### src/rtl/pc_fetch_unit.sv
`default_nettype none
// ---------------------------------------------------------------------------
// pc_fetch_unit : PC register, 1-cycle-latency instruction fetch and a
//                 DEPTH-entry instruction queue with redirect/irq/exc flush.
// Revision      : 1.0
// ---------------------------------------------------------------------------
module pc_fetch_unit #(
  parameter int              XLEN     = 32,
  parameter int              DEPTH    = 4,
  parameter logic [XLEN-1:0] RESET_PC = {1'b1, {(XLEN-1){1'b0}}},
  parameter logic [XLEN-1:0] IRQ_VEC  = {1'b1, (XLEN-1)'(4)},
  parameter logic [XLEN-1:0] EXC_VEC  = {1'b1, (XLEN-1)'(8)}
) (
  input  logic            clk,
  input  logic            reset,
  output logic            imem_req,
  output logic [XLEN-1:0] imem_addr,
  input  logic [31:0]     imem_rdata,
  output logic            inst_valid,
  input  logic            inst_ready,
  output logic [31:0]     inst_data,
  output logic [XLEN-1:0] inst_pc,
  output logic [XLEN-1:0] inst_pcp4,
  input  logic            redir_valid,
  input  logic [XLEN-1:0] redir_target,
  input  logic            irq,
  input  logic            exc,
  output logic [XLEN-1:0] epc,
  output logic            kmode
);

  localparam int              AW        = (DEPTH > 1) ? $clog2(DEPTH) : 1;
  localparam int              CW        = AW + 1;
  localparam logic [CW-1:0]   DEPTH_C   = CW'(DEPTH);
  localparam logic [XLEN-1:0] WORD_MASK = ~XLEN'(3);

  logic [XLEN-1:0] fetch_pc;
  logic [XLEN-1:0] inflight_pc;
  logic            inflight;
  logic            run;

  logic [31:0]     q_data [DEPTH];
  logic [XLEN-1:0] q_pc   [DEPTH];
  logic [AW-1:0]   rd_ptr;
  logic [AW-1:0]   wr_ptr;
  logic [CW-1:0]   count;

  logic            irq_take;
  logic            flush;
  logic [XLEN-1:0] flush_pc;
  logic [XLEN-1:0] redir_pc;
  logic [XLEN-1:0] next_pc;
  logic            pop;
  logic            push;
  logic [CW-1:0]   credit_used;

  assign kmode    = fetch_pc[XLEN-1];
  assign irq_take = irq & ~kmode;
  assign flush    = exc | irq_take | redir_valid;

  // User mode cannot raise the kernel bit through a redirect.
  assign redir_pc = {redir_target[XLEN-1] & kmode, redir_target[XLEN-2:0]} & WORD_MASK;

  always_comb begin
    if (exc) begin
      flush_pc = EXC_VEC;
    end else if (irq_take) begin
      flush_pc = IRQ_VEC;
    end else begin
      flush_pc = redir_pc;
    end
  end

  assign next_pc = {fetch_pc[XLEN-1], fetch_pc[XLEN-2:0] + (XLEN-1)'(4)};

  assign inst_valid = (count != '0);
  assign pop        = inst_valid & inst_ready;
  assign push       = inflight & ~flush;

  // Slots committed after this cycle: current entries minus the pop plus the returning word.
  assign credit_used = count - CW'(pop) + CW'(inflight);
  assign imem_req    = run & ~flush & (credit_used < DEPTH_C);
  assign imem_addr   = {1'b0, fetch_pc[XLEN-2:0]};

  assign inst_data = inst_valid ? q_data[rd_ptr] : 32'd0;
  assign inst_pc   = inst_valid ? q_pc[rd_ptr] : '0;
  assign inst_pcp4 = inst_valid ? (q_pc[rd_ptr] + XLEN'(4)) : '0;

  always_comb begin
    if (inst_valid) begin
      epc = q_pc[rd_ptr];
    end else if (inflight) begin
      epc = inflight_pc;
    end else begin
      epc = fetch_pc;
    end
  end

  always_ff @(posedge clk) begin
    if (!reset) begin
      fetch_pc    <= RESET_PC;
      inflight    <= 1'b0;
      inflight_pc <= '0;
      run         <= 1'b0;
    end else begin
      run      <= 1'b1;
      inflight <= imem_req;
      if (imem_req) begin
        inflight_pc <= fetch_pc;
      end
      if (flush) begin
        fetch_pc <= flush_pc;
      end else if (imem_req) begin
        fetch_pc <= next_pc;
      end
    end
  end

  always_ff @(posedge clk) begin
    if (!reset) begin
      rd_ptr <= '0;
      wr_ptr <= '0;
      count  <= '0;
    end else if (flush) begin
      rd_ptr <= '0;
      wr_ptr <= '0;
      count  <= '0;
    end else begin
      if (push) begin
        wr_ptr <= wr_ptr + AW'(1);
      end
      if (pop) begin
        rd_ptr <= rd_ptr + AW'(1);
      end
      count <= count + CW'(push) - CW'(pop);
    end
  end

  always_ff @(posedge clk) begin
    if (reset && push) begin
      q_data[wr_ptr] <= imem_rdata;
      q_pc[wr_ptr]   <= inflight_pc;
    end
  end

  a_no_overflow : assert property (@(posedge clk) disable iff (!reset)
    !(push && !pop && (count == DEPTH_C)));

endmodule
`default_nettype wire

### config.mk
export PLATFORM = ihp-sg13g2
export DESIGN_NAME = pc_fetch_unit
export DESIGN_NICKNAME = d
export VERILOG_FILES = /design/src/rtl/pc_fetch_unit.sv
export SDC_FILE = /design/constraint.sdc
export NUM_CORES = 1
export LEC_CHECK = 0
export BUFFER_PORTS_ARGS = -buffer_cell sg13g2_buf_1
export CORE_MARGIN = 20
export CORE_UTILIZATION = 50
export CTS_CLUSTER_DIAMETER = 120
export DETAILED_ROUTE_END_ITERATION = 16
export PLACE_DENSITY_LB_ADDON = 0.15
export SLEW_MARGIN = 20
export SYNTH_ARGS = -nofsm -noshare
export SYNTH_HDL_FRONTEND = slang
export SYNTH_SLANG_ARGS = --single-unit
### constraint.sdc
create_clock -name clk -period 3 [get_ports clk]
set_input_delay 0.9 -clock clk [delete_from_list [all_inputs] [get_ports clk]]
set_output_delay 0.9 -clock clk [all_outputs]
set_load 0.05 [all_outputs]
==> results of run 1 <==
## power breakdown
group          internal, mW  switching (mW)
registers              5.85          0.0306
clock network          2.15            1.21
logic                 0.131           0.209
## placed cells by master (no fill, tap or decap), drive strengths merged, types with 3 or more instances in the layout
cell type / count
inv: 31
xnor2: 11
a21oi: 31
and3: 6
mux4: 62
nand3: 28
nand2b: 9
nor3: 34
buf: 448
a21o: 51
nand4: 29
a221oi: 16
xor2: 10
nor2: 38
o21ai: 38
and2: 99
or2: 9
tiehi: 319
dfrbpq: 319
and4: 6
tielo: 9
nand2: 56
mux2: 296
a22oi: 15
nor2b: 3
## metrics by stage
stage | std cells | TNS, ps | cell area (um2) | hold WS (ps) | setup slack, ps
3_5_place_dp | 1901 | 0 | 34100 | 309 | 30.7
6_report | 1981 | 0 | 36500 | 315 | 44.9
4_1_cts | 1966 | -59.2 | 36300 | 318 | -20.7
3_3_place_gp | 1901 | 0 | 34100 | 308 | 49.1
5_1_grt | 1981 | -1030 | 36500 | 324 | -105
2_1_floorplan | 1720 | 0 | 32600 | 299 | 193
## registers in the layout, summed over array words and instances, names as in the netlist, named ones only
register     cells
inflight         1
rd_ptr           2
fetch_pc        30
wr_ptr           2
count            3
inflight_pc     30
run              1
q_data         128
q_pc           120
## cells by family (layout without fill, tap and decap cells)
group	Yosys count	after routing
mux	358	358
flops	319	319
other cells	2	328
simple gates	325	325
buf+inv	218	479
xor+xnor	21	21
compound gates	151	151
## worst max-delay path, cell delays in order, from the launching register on
cell and delay [ps]:
dfrbpq_2 260, buf_1 100, buf_2 150, mux4_1 260, and4_1 220, and3_1 180
nand3_1 160, buf_1 120, nor3_2 60, a21o_1 130, buf_8 110
## routing by layer
layer,vias up,global-route usage,wire length (um),share of wire
Metal5,-,0,0,0
Metal4,0,0,841,0.014
Metal3,144,0.160,28200,0.46
Metal2,5222,0.235,32700,0.53
Metal1,6089,-,-,-
## cells in the mapped netlist (2+ instances only)
library cell / number
dfrbpq_1: 319
mux2_1: 296
buf_1: 103
and2_1: 99
buf_2: 69
mux4_1: 62
nand2_1: 56
a21o_1: 51
o21ai_1: 38
nor2_1: 36
a21oi_1: 31
inv_1: 30
nand4_1: 29
nand3_1: 28
nor3_1: 26
a221oi_1: 16
a22oi_1: 15
xnor2_1: 11
xor2_1: 10
nand2b_1: 9
buf_4: 8
nor3_2: 8
or2_1: 8
and3_1: 6
and4_1: 6
buf_8: 5
buf_16: 3
nor2b_1: 3
nand3b_1: 2
nor2_2: 2
or3_1: 2
or4_1: 2
## layout make-up
class                   count  area (um2)  area share
inverters                  30         163     0.00447
clock buffers              49        2030      0.0555
tie cells                 328        2380      0.0652
multi-input cells         855       12700       0.349
repair buffers            399        3560      0.0975
clock inverters             1        5.44    0.000149
flip-flops and latches    319       15600       0.428
## worst max-delay path by stage
stage | depth (start not counted) | end | start
final | 10 | inst_pcp4[28] | flip-flop
after global routing | 10 | inst_pcp4[31] | flip-flop
after CTS | 10 | inst_pcp4[26] | flip-flop
after detailed placement | 9 | inst_pcp4[31] | flip-flop
after global placement | 10 | inst_pcp4[31] | flip-flop
after floorplan | 9 | imem_req | inst_ready
## timing repair
| item | CTS | global route |
|---|---|---|
| pin swaps | 7 | 20 |
| resized for setup | 11 | 17 |
| setup endpoints to repair | 51 | 34 |
| setup buffers | 15 | 15 |
| hold buffers | 0 | 0 |
==> summary.md, run 1 <==
Setup repair after global routing could not meet its margin everywhere. The largest total area in the synthesized netlist belongs to dfrbpq_1. The root buffer cell is buf_8. The core region is 59500 um2. The required arrival time at the worst endpoint was 2100 ps; the remaining antenna violation count was 0.

In this run the mean area of a mapped cell was 21.7 um2. Setup violations remaining at the end of the flow were counted as 0. Multiplexer share of the synthesized area: 0.256. Worst min-delay path startpoint: q_data[1][10].

The cell count of the worst hold path came out at 1. The logs give 92400 um for the global-route wire length before repair and 319 for the number of sinks on the clock net. The initial core utilization is 0.509, and the area of the die is 81800 um2.

Post-synthesis cell area: 30200 um2. The tools report the max-fanout violation count as 0. The worst register-to-register path begins at inflight. The first TritonRoute pass finished after 5 iterations. The area growth from synthesis to layout is 20.7%.

The die extent in y came out at 286 um. The endpoint with the worst hold slack is q_data[1][10]. The global-route congestion overflow total was 0. The run gives 0.614 as the core utilization of the finished layout. The clock arrives with 8.94 ps of skew. The fraction of the yosys area taken by sequential cells came out at 0.517.

The area fraction in compound gates after synthesis is 0.0552, and the number of inserted diodes is 0. Measured along the x axis, the die boundary spans 286 um. The total of warnings raised by yosys was 1. By area, the combinational part of the netlist is dominated by multiplexers. At the end of routability-driven placement, the weighted congestion stood at 0.525. The endpoint identified for the worst register-to-register timing path is fetch_pc[25].

After detailed routing, the average wire length per cell comes to 31.2 um. The total CTS buffers was 49; the largest net degree at the start of global routing was 9. The element type at the critical path start was a flip-flop.

Predominant post-synthesis flop cell: dfrbpq_1. The peak fanout along the critical path came out at 5. The flow ran to the end, and the final reports show no timing, DRC or antenna violations. The run gives 0.0971 as the global routing usage summed across all routing layers. TritonCTS built the clock tree. The violation count after the first detailed-route iteration came out at 608. The worst setup path is captured at an output pin. In the routed design, unresolved DRC markers number 0.

The via-per-instance ratio works out to 5.78. The worst-case IR drop observed on VDD is 0.00318 V. At the later pin of the worst-skew pair, clock insertion delay measures 310 ps. Measured in cells, the most critical reg-to-reg path has a length of 10.

The netlist uses 37 different library cells. The I/O pin count came out at 233. The run gives 0.839 as the worst relative slew slack. The filler cells instantiated in the layout total 2938. The wire-length estimate of the detail-placed layout is 48100 um.

The final worst-path cycle share is 0.985. After synthesis, the cell types taking the most area are dfrbpq_1 52%, mux2_1 18%, mux4_1 7.8%, and2_1 3.0%, buf_1 2.5%. The post-synthesis share of cell area spent on and, or, nand and nor gates works out to 0.0989. The run gives 1394 as the number of cells produced by synthesis. The fraction of final layout cells sized beyond drive strength 1 is 0.0681, and the via count of the first global-routing pass is 12400. The count of standard-cell rows is 64, and the slew at the pin with the worst max-slew slack is 405 ps.

The flip-flop and latch count after synthesis works out to 319. Power spread over the standard cell area amounts to 262 nW/um2. The clock edge transition at the registers on the reported setup and hold paths is 30 ps. The tools report the reported leakage power as 1660 nW. The logs give 0 for the final number of max-transition violations and 2060 ps for the critical path data arrival time.

The run gives 0 as the initial antenna violation count. The class of the worst hold path is reg -> reg. The xor-xnor portion of the synthesized cell area was 0.0101; the area share of the leading cell type in the synthesized netlist was 0.517. The detailed router placed 11500 vias in this run. Power comes to 9.58 mW. The number of port buffers is 221, and the achievable frequency is 0.338 GHz.

For the number of buffers on the longest clock path, the log shows 3. Path type of the worst setup path: reg -> out. The run gives 3 as the maximum level of the CTS H-tree. The logs give 0 for the total count of hold-check failures in the final report and 61700 um for the total wire length after detailed routing. The number of maximum-capacitance constraint violations is 0.

The post-layout minimum cycle time was 2960 ps; the number of well-tap cells placed was 0. After the last flow step, the layout net total stands at 2052. For the register-to-register path setup slack, the log shows 950 ps.
No activity file was read; power rests on OpenSTA's default activity.
==> run 2: changes to the inputs <==
- ABC_AREA: default -> 1
- CTS_CLUSTER_SIZE: default -> 4
==> summary.md, run 2 <==
By instance count, the leading cell after synthesis is o21ai_1. The post-synthesis cell area is 29900 um2 (-1.1%). The root buffer cell was buf_8. For the number of buffers on the longest clock path, the log shows 3 (unchanged). The run gives 0 (unchanged) as the initial antenna violation count. For the initial core utilization, the log shows 0.506 (-0.00259). Walking the worst path, the cells encountered are buf_8, inv_8, buf_8, nand2_2, nand3_1, nand2_2, nor2_2, nand4_1, buf_4, nor3_2, nand4_1, nor3_2, nand4_1, nor3_2, buf_8, buf_2, nand2_2, nor4_2, nand2_1, o21ai_1, buf_8. The run gives 319 (unchanged) as the number of sinks on the clock net. The class of the worst hold path is reg -> reg. In this design, the critical path's most frequently occurring cell is buf_8. The final worst-path cycle share came out at 1.22 (+0.237). The critical path's largest stage delay is 200 ps (-60 ps). The average size of a mapped cell was 14.6 um2 (-33%); the I/O pin count was 233 (unchanged).

The tools report the count of standard-cell rows as 64 (unchanged). In this run the critical register-to-register path is launched from fetch_pc[3]. STA classifies the critical path endpoint as an output pin.

The run gives 5 (unchanged) as the count of TritonRoute iterations in the first routing pass. The flip-flop and latch count after synthesis was 319 (unchanged); the via count of the first global-routing pass was 16000 (+30%). Slew at the pin with the worst max-slew slack: 361 ps (-44.2 ps).

The logs give 15700 (+37%) for the total vias in the final route and 67000 um (+8.5%) for the total wire length after detailed routing. For the total of warnings raised by yosys, the log shows 1 (unchanged). The area of the core was 59100 um2 (-0.59%). The tightest hold margin came out at 283 ps (-31.3 ps).

The power density relative to cell area is 318 nW/um2 (+21%), and the die extent in y is 285 um (-0.47%). The flow ran to the end, but the final reports show violations. The number of library cell types mapped by synthesis came out at 32 (-14%).

The run gives 5.82 ps (-3.11 ps) as the final setup skew. By count the netlist is led by 414 x o21ai_1, 363 x nand2_1, 319 x dfrbpq_1, 225 x inv_1, 192 x a21oi_1. Number of cells traversed by the worst register-to-register path: 22 (+12).

The synthesized design spends more area on one cell type than any other, namely dfrbpq_1. TritonCTS built the clock tree. The largest registers in the layout are q_data (128), q_pc (120). The logs give 97 (+98%) for the total CTS buffers and 0 (unchanged) for the global-route congestion overflow total. Register containing the most flip-flops in the final layout: q_data. The run gives 4 (+1) as the maximum level of the CTS H-tree.

The most used flip-flop cell after synthesis is dfrbpq_1. The final reports fail on fanout limit, setup timing. For the final number of max-transition violations, the log shows 0 (unchanged).

The global-route wire length before repair is 105000 um (+13%). The worst setup path endpoint is inst_pcp4[30]. The standard cell with the maximum stage delay on the critical path was dfrbpq_2. The worst relative slew slack was 0.856 (+0.0176).

For the remaining antenna violation count, the log shows 0 (unchanged). The final standard cell count with taps included and fillers excluded was 2858 (+44%). The flip-flop count of the largest register, all copies and words added is 128 (unchanged). The final worst slack is -665 ps (-710 ps). The number of port buffers is 221 (unchanged).

The required arrival time at the worst endpoint was 2100 ps (about the same). For the routability-driven placement congestion ratio, the log shows 0.600 (+14%). The tools report the global routing usage summed across all routing layers as 0.108 (+0.0106). Number of maximum-capacitance constraint violations: 0 (unchanged).

The clock edge transition at the registers on the reported setup and hold paths works out to 20 ps (about the same). Reported leakage power: 1440 nW (-13%). The max-fanout violation count is 1 (+1), and the post-layout minimum cycle time is 3670 ps (+710 ps). The top cell family by delay on the critical path was simple AND/OR/NAND/NOR gates. The logs give 51800 um (+7.7%) for the half-perimeter wire length after detailed placement and 390 ps (+80 ps) for the insertion delay of the later-clocked pin in the worst-skew pair.

The number of cells produced by synthesis came out at 2049 (+47%). The layout overhead on the synthesized area works out to 35.6%. The logic depth of the worst setup path including buffers is 21 (+11), and the number of setup violations in the final report is 19 (+19). The area share of the leading cell type in the synthesized netlist is 0.522 (+0.00570). The achievable frequency was 0.273 GHz (-19%).

The DRC violation count after routing is 0 (unchanged). Yosys attributes the largest share of cell area to dfrbpq_1 52%, o21ai_1 13%, nand2_1 8.8%, a21oi_1 5.8%, inv_1 4.1%. The routed wire length per instance came out at 23.4 um (-25%). The tools report the violation count after the first detailed-route iteration as 790 (+30%). The width of the die was 285 um (-0.47%). Fraction of final layout cells sized beyond drive strength 1: 0.112 (+0.0442). Setup repair after global routing could not meet its margin everywhere.

The commonest non-fill, non-tap cell in the layout was buf_1. The endpoint identified for the worst register-to-register timing path is fetch_pc[29]. The tools report the largest net degree at the start of global routing as 17 (+8). The run gives 0.522 (+0.00570) as the fraction of the yosys area taken by sequential cells. The core utilization of the finished layout was 0.686 (+0.0723); the via-per-instance ratio was 5.48 (-5.3%).

Number of nets in the layout: 2929 (+43%). The logs give 2735 (+44%) for the total instance count after detailed placement and 0 (unchanged) for the total count of hold-check failures in the final report. The critical path data arrival time was 2770 ps (+710 ps). The tools report the register-to-register path setup slack as 250 ps (-700 ps). The critical path buffer and inverter count is 7 (+3). The area of the die is 81000 um2 (-0.94%). For the number of inserted diodes, the log shows 0 (unchanged).

The element type at the critical path start is a flip-flop. The run gives 0.0205 V (+550%) as the worst voltage drop across the vdd grid. Path type of the worst setup path: reg -> out. The peak fanout along the critical path works out to 7 (+2). In the layout the commonest cells are 424 x buf_1, 414 x o21ai_1, 347 x nand2_1. The tools report the number of well-tap cells placed as 0 (unchanged).
==> run 2: changes by cell type in the layout (fill, tap and decap cells not counted), sizes merged, moves of 59 or more <==
cell	delta
mux4	-62
o21ai	+376
buf	+201
inv	+197
mux2	-296
a21oi	+162
and2	-92
nand2	+316
nand2b	+59
==> run 2: how the worst min path moves through the flow <==
stage                       start       endpoint  slack (ps)  depth (start not counted)
detailed placement  q_data[1][24]  q_data[1][24]         280                          2
global route        q_data[3][13]  q_data[3][13]         300                          2
global placement    q_data[0][24]  q_data[0][24]         280                          2
finish               q_data[0][2]   q_data[0][2]         280                          2
CTS                 q_data[1][24]  q_data[1][24]         290                          2
floorplan            q_data[0][0]   q_data[0][0]         270                          2
==> run 2: cell type report <==
type	count	area (um2)
clock buffer	97	4380
timing repair buffer	552	4970
inverter	227	1260
sequential	319	15600
clock inverter	1	5.44
tie	328	2380
fill	2854	18500
multi-input combinational	1334	11900
==> run 2: per-layer routing <==
layer	vias to the layer above	global-route usage	wire length, um	share of wire
Metal1	8270	-	-	-
Metal2	7067	0.256	34100	0.51
Metal3	316	0.181	31000	0.46
Metal4	2	0.00112	1830	0.027
Metal5	-	0	5	0.000075
==> run 2: power breakdown <==
part | switching [mW] | total, mW | internal (mW)
Sequential | 0.0575 | 6.01 | 5.95
Combinational | 0.382 | 0.543 | 0.161
Clock | 1.68 | 6.33 | 4.65
==> run 2: cells by family after synthesis <==
logic type | Yosys count | share of synthesized area
DFF | 319 | 0.522
other | 2 | 0.000485
AOI/OAI and AO/OA | 661 | 0.208
buffers and inverters | 394 | 0.0879
xor gates and xnor gates | 7 | 0.00340
and+or+nand+nor | 666 | 0.178
==> run 2: repair_timing <==
item                       in CTS  in global routing
setup endpoints to repair      42                 80
pin swaps                       9                 20
hold buffers                    0                  0
gates resized for setup        63                 70
setup buffers                  36                 10
==> run 2: worst register-to-register path, stage by stage, from the launching register on <==
cell and delay (ps):
dfrbpq_1 260, nand3_1 180, nor2_2 120, nand2_2 90
nor2_2 100, nand2_2 70, nor2_2 90, nand2_2 80
nor2_2 80, nand2_2 80, nor2_2 80, nand2_2 100
nor3_2 170, nand2_2 120, nor2_2 80, nand2_2 80
nor2_2 100, nand3_1 180, nor3_2 170, nand3_1 150
nand2_1 60, nand3_1 100, a21oi_2 80
==> run 2: through the flow <==
stage	total power, mW	cell area [um2]	setup WS, ps	setup TNS, ps
floorplan	6.40	32400	-157	-701
CTS	12.9	40400	-652	-8630
global route	13.2	40600	-957	-13620
detailed placement	6.56	35500	-274	-2090
global placement	6.55	35500	-205	-1300
finish	12.9	40600	-665	-8630
==> run 3: changes to the inputs <==
- clock period: 3 -> 4.25 ns (I/O delays scaled with it)
==> summary.md, run 3 (synthesis gave the netlist of run 2 again) <==
The routed wire length per instance works out to 23.6 um (+0.55%). In the final layout, the registers with the most flip-flops are q_data (128), q_pc (120). For the reported leakage power, the log shows 1500 nW (+4.0%). The initial antenna violation count is 0 (unchanged), and the final worst-path cycle share is 0.970. The count of TritonRoute iterations in the first routing pass is 5 (unchanged), and the remaining antenna violation count is 0 (unchanged). The run gives 15300 (-2.4%) as the total vias in the final route. The clock edge transition at the registers on the reported setup and hold paths was 20 ps (about the same).

The routability-driven placement congestion ratio was 0.602 (+0.35%). The peak fanout along the critical path is 8 (+1). The cell count of the worst hold path is 2 (unchanged). The max-fanout violation count is 1 (unchanged).

Derived from the worst setup path, the maximum achievable clock frequency is 0.243 GHz. The number of maximum-capacitance constraint violations was 0 (unchanged). I/O pin count: 233 (unchanged). Global routing usage summed across all routing layers: 0.104 (-0.00356). The final setup skew is 8.11 ps (+2.29 ps).

The via count of the first global-routing pass is 15600 (-2.5%), and the global-route congestion overflow total is 0 (unchanged). The run gives 2950 (+3.4%) as the number of fill cells in the layout. In the layout the commonest cells are 415 x buf_1, 414 x o21ai_1, 350 x nand2_1. The number of cells traversed by the worst register-to-register path was 22 (unchanged). The Metal3 wirelength from detailed routing is 30900 um (-0.27%), and the number of sinks on the clock net is 319 (unchanged). Class of the worst hold path: reg -> reg. The area of the core is 59100 um2 (unchanged), and the die extent in y is 285 um (unchanged).

The critical path goes through buf_8, buf_2, buf_8, buf_2, buf_8, buf_2, buf_8, buf_1, a21oi_1, o21ai_1, nand2_1, nor2_2, inv_1, nor3_2, buf_8, nand4_1, buf_2, nor3_2, buf_1, o21ai_1, a21oi_2, buf_8. The critical path's largest stage delay was 250 ps (+50 ps). The critical path in this run is classified as reg -> out. The cell repeated most along the worst path was buf_8. The via-per-instance ratio was 5.53 (+0.91%); the number of inserted diodes was 0 (unchanged). The final standard cell count with taps included and fillers excluded is 2764 (-3.3%), and the half-perimeter wire length after detailed placement is 50700 um (-2.0%).

The flip-flop count of the largest register, all copies and words added was 128 (unchanged). Number of well-tap cells placed: 0 (unchanged). TritonCTS built the clock tree. The total CTS buffers is 97 (unchanged), and the power density relative to cell area is 232 nW/um2 (-27%). The DRC violation count after routing came out at 0 (unchanged). The width of the die works out to 285 um (unchanged). The number of nets in the layout came out at 2835 (-3.2%). The tools report the initial core utilization as 0.506 (unchanged).

STA classifies the critical path startpoint as a flip-flop. The logs give 4 (unchanged) for the maximum level of the CTS H-tree and 0.831 (-0.0247) for the worst relative slew slack. Critical path data arrival time: 2850 ps (+80 ps). For the worst voltage drop across the vdd grid, the log shows 0.00532 V (-74%).

The layout overhead on the synthesized area works out to 30.8%. Number of port buffers: 221 (unchanged). Final number of max-transition violations: 0 (unchanged). The number of setup violations in the final report came out at 0 (-19). Clock tree synthesis selected as its root buffer the cell buf_8.

Setup repair after global routing could not meet its margin everywhere. The run gives 64 (unchanged) as the count of standard-cell rows. The total count of hold-check failures in the final report came out at 0 (unchanged). Counting flops per register, the top entry is q_data. The fraction of final layout cells sized beyond drive strength 1 is 0.0698 (-0.0425), and the total power of the final layout is 9.08 mW (-29%).

Subtracting the final worst setup slack from the clock period gives 4120 ps. The run finished, with violations left. The slew at the pin with the worst max-slew slack is 423 ps (+62.0 ps), and the largest net degree at the start of global routing is 17 (unchanged). For the area of the die, the log shows 81000 um2 (unchanged). The run gives 3 (unchanged) as the number of buffers on the longest clock path. The total instance count after detailed placement came out at 2641 (-3.4%).

The standard cell with the maximum stage delay on the critical path was dfrbpq_2. The checks that failed: fanout limit. The commonest non-fill, non-tap cell in the layout is buf_1. The logs give 2970 ps (+870 ps) for the required arrival time at the worst endpoint and 65100 um (-2.8%) for the total wire length after detailed routing. STA classifies the critical path endpoint as an output pin. The Metal4 wirelength from detailed routing came out at 1930 um (+5.1%). The insertion delay of the later-clocked pin in the worst-skew pair is 390 ps (about the same), and the routed length on Metal2 is 32300 um (-5.4%).

The run gives 663 (-16%) as the violation count after the first detailed-route iteration. For the global-route wire length before repair, the log shows 102000 um (-3.0%).
-- run 3: path summary, 6_finish.rpt --
path | from | to | slack (ps)
setup reg to reg | fetch_pc[4] | fetch_pc[29] | 1560
hold / removal | q_data[1][1] | q_data[1][1] | 280
setup / recovery | flip-flop | inst_pcp4[29] | 130
hold reg to reg | q_data[1][1] | q_data[1][1] | 280
-- run 3: critical path, delay by kind of cell (launching register included) --
kind                   cells  cell delay (ps)
AND/OR/NAND/NOR            5              600
flip-flops                 1              250
AO/OA/AOI/OAI              4              290
buffers and inverters     13             1310
-- run 3: through the flow --
step	worst slack, ps	cell area, um2	utilization	TNS, ps	hold slack, ps
after floorplan	581	32300	-	0	266
after global placement	-39.1	34400	0.581	-39.1	275
after detailed placement	-151	34400	0.581	-346	280
after CTS	7.35	38900	0.658	0	286
after global routing	-134	39100	0.662	-510	295
final	130	39100	0.662	0	284
-- run 3: cell type report --
type                       count  area, um2  share of cell area
tie                          328       2380              0.0608
clock inverter                 1       5.44            0.000139
timing repair buffer         458       3760              0.0960
inverter                     227       1260              0.0321
sequential                   319      15600               0.399
multi-input combinational   1334      11700               0.300
clock buffer                  97       4380               0.112
-- run 3: power breakdown --
part | total (mW) | internal (mW) | switching, mW
sequential | 4.24 | 4.20 | 0.0414
combinational | 0.366 | 0.100 | 0.265
clock | 4.48 | 3.28 | 1.19
-- run 3: timing repair --
item,4_1_cts,5_1_grt
gates cloned,0,0
hold buffers,0,0
setup buffers,13,12
endpoints found under the setup margin,12,12
resized for setup,16,31
hold endpoints to repair,0,0
pin swaps,6,14
-- run 3: layer usage --
| layer | share of wire | track usage |
|---|---|---|
| Metal5 | 0 | 0 |
| Metal4 | 0.030 | 0.00166 |
| Metal3 | 0.47 | 0.179 |
| Metal2 | 0.50 | 0.242 |
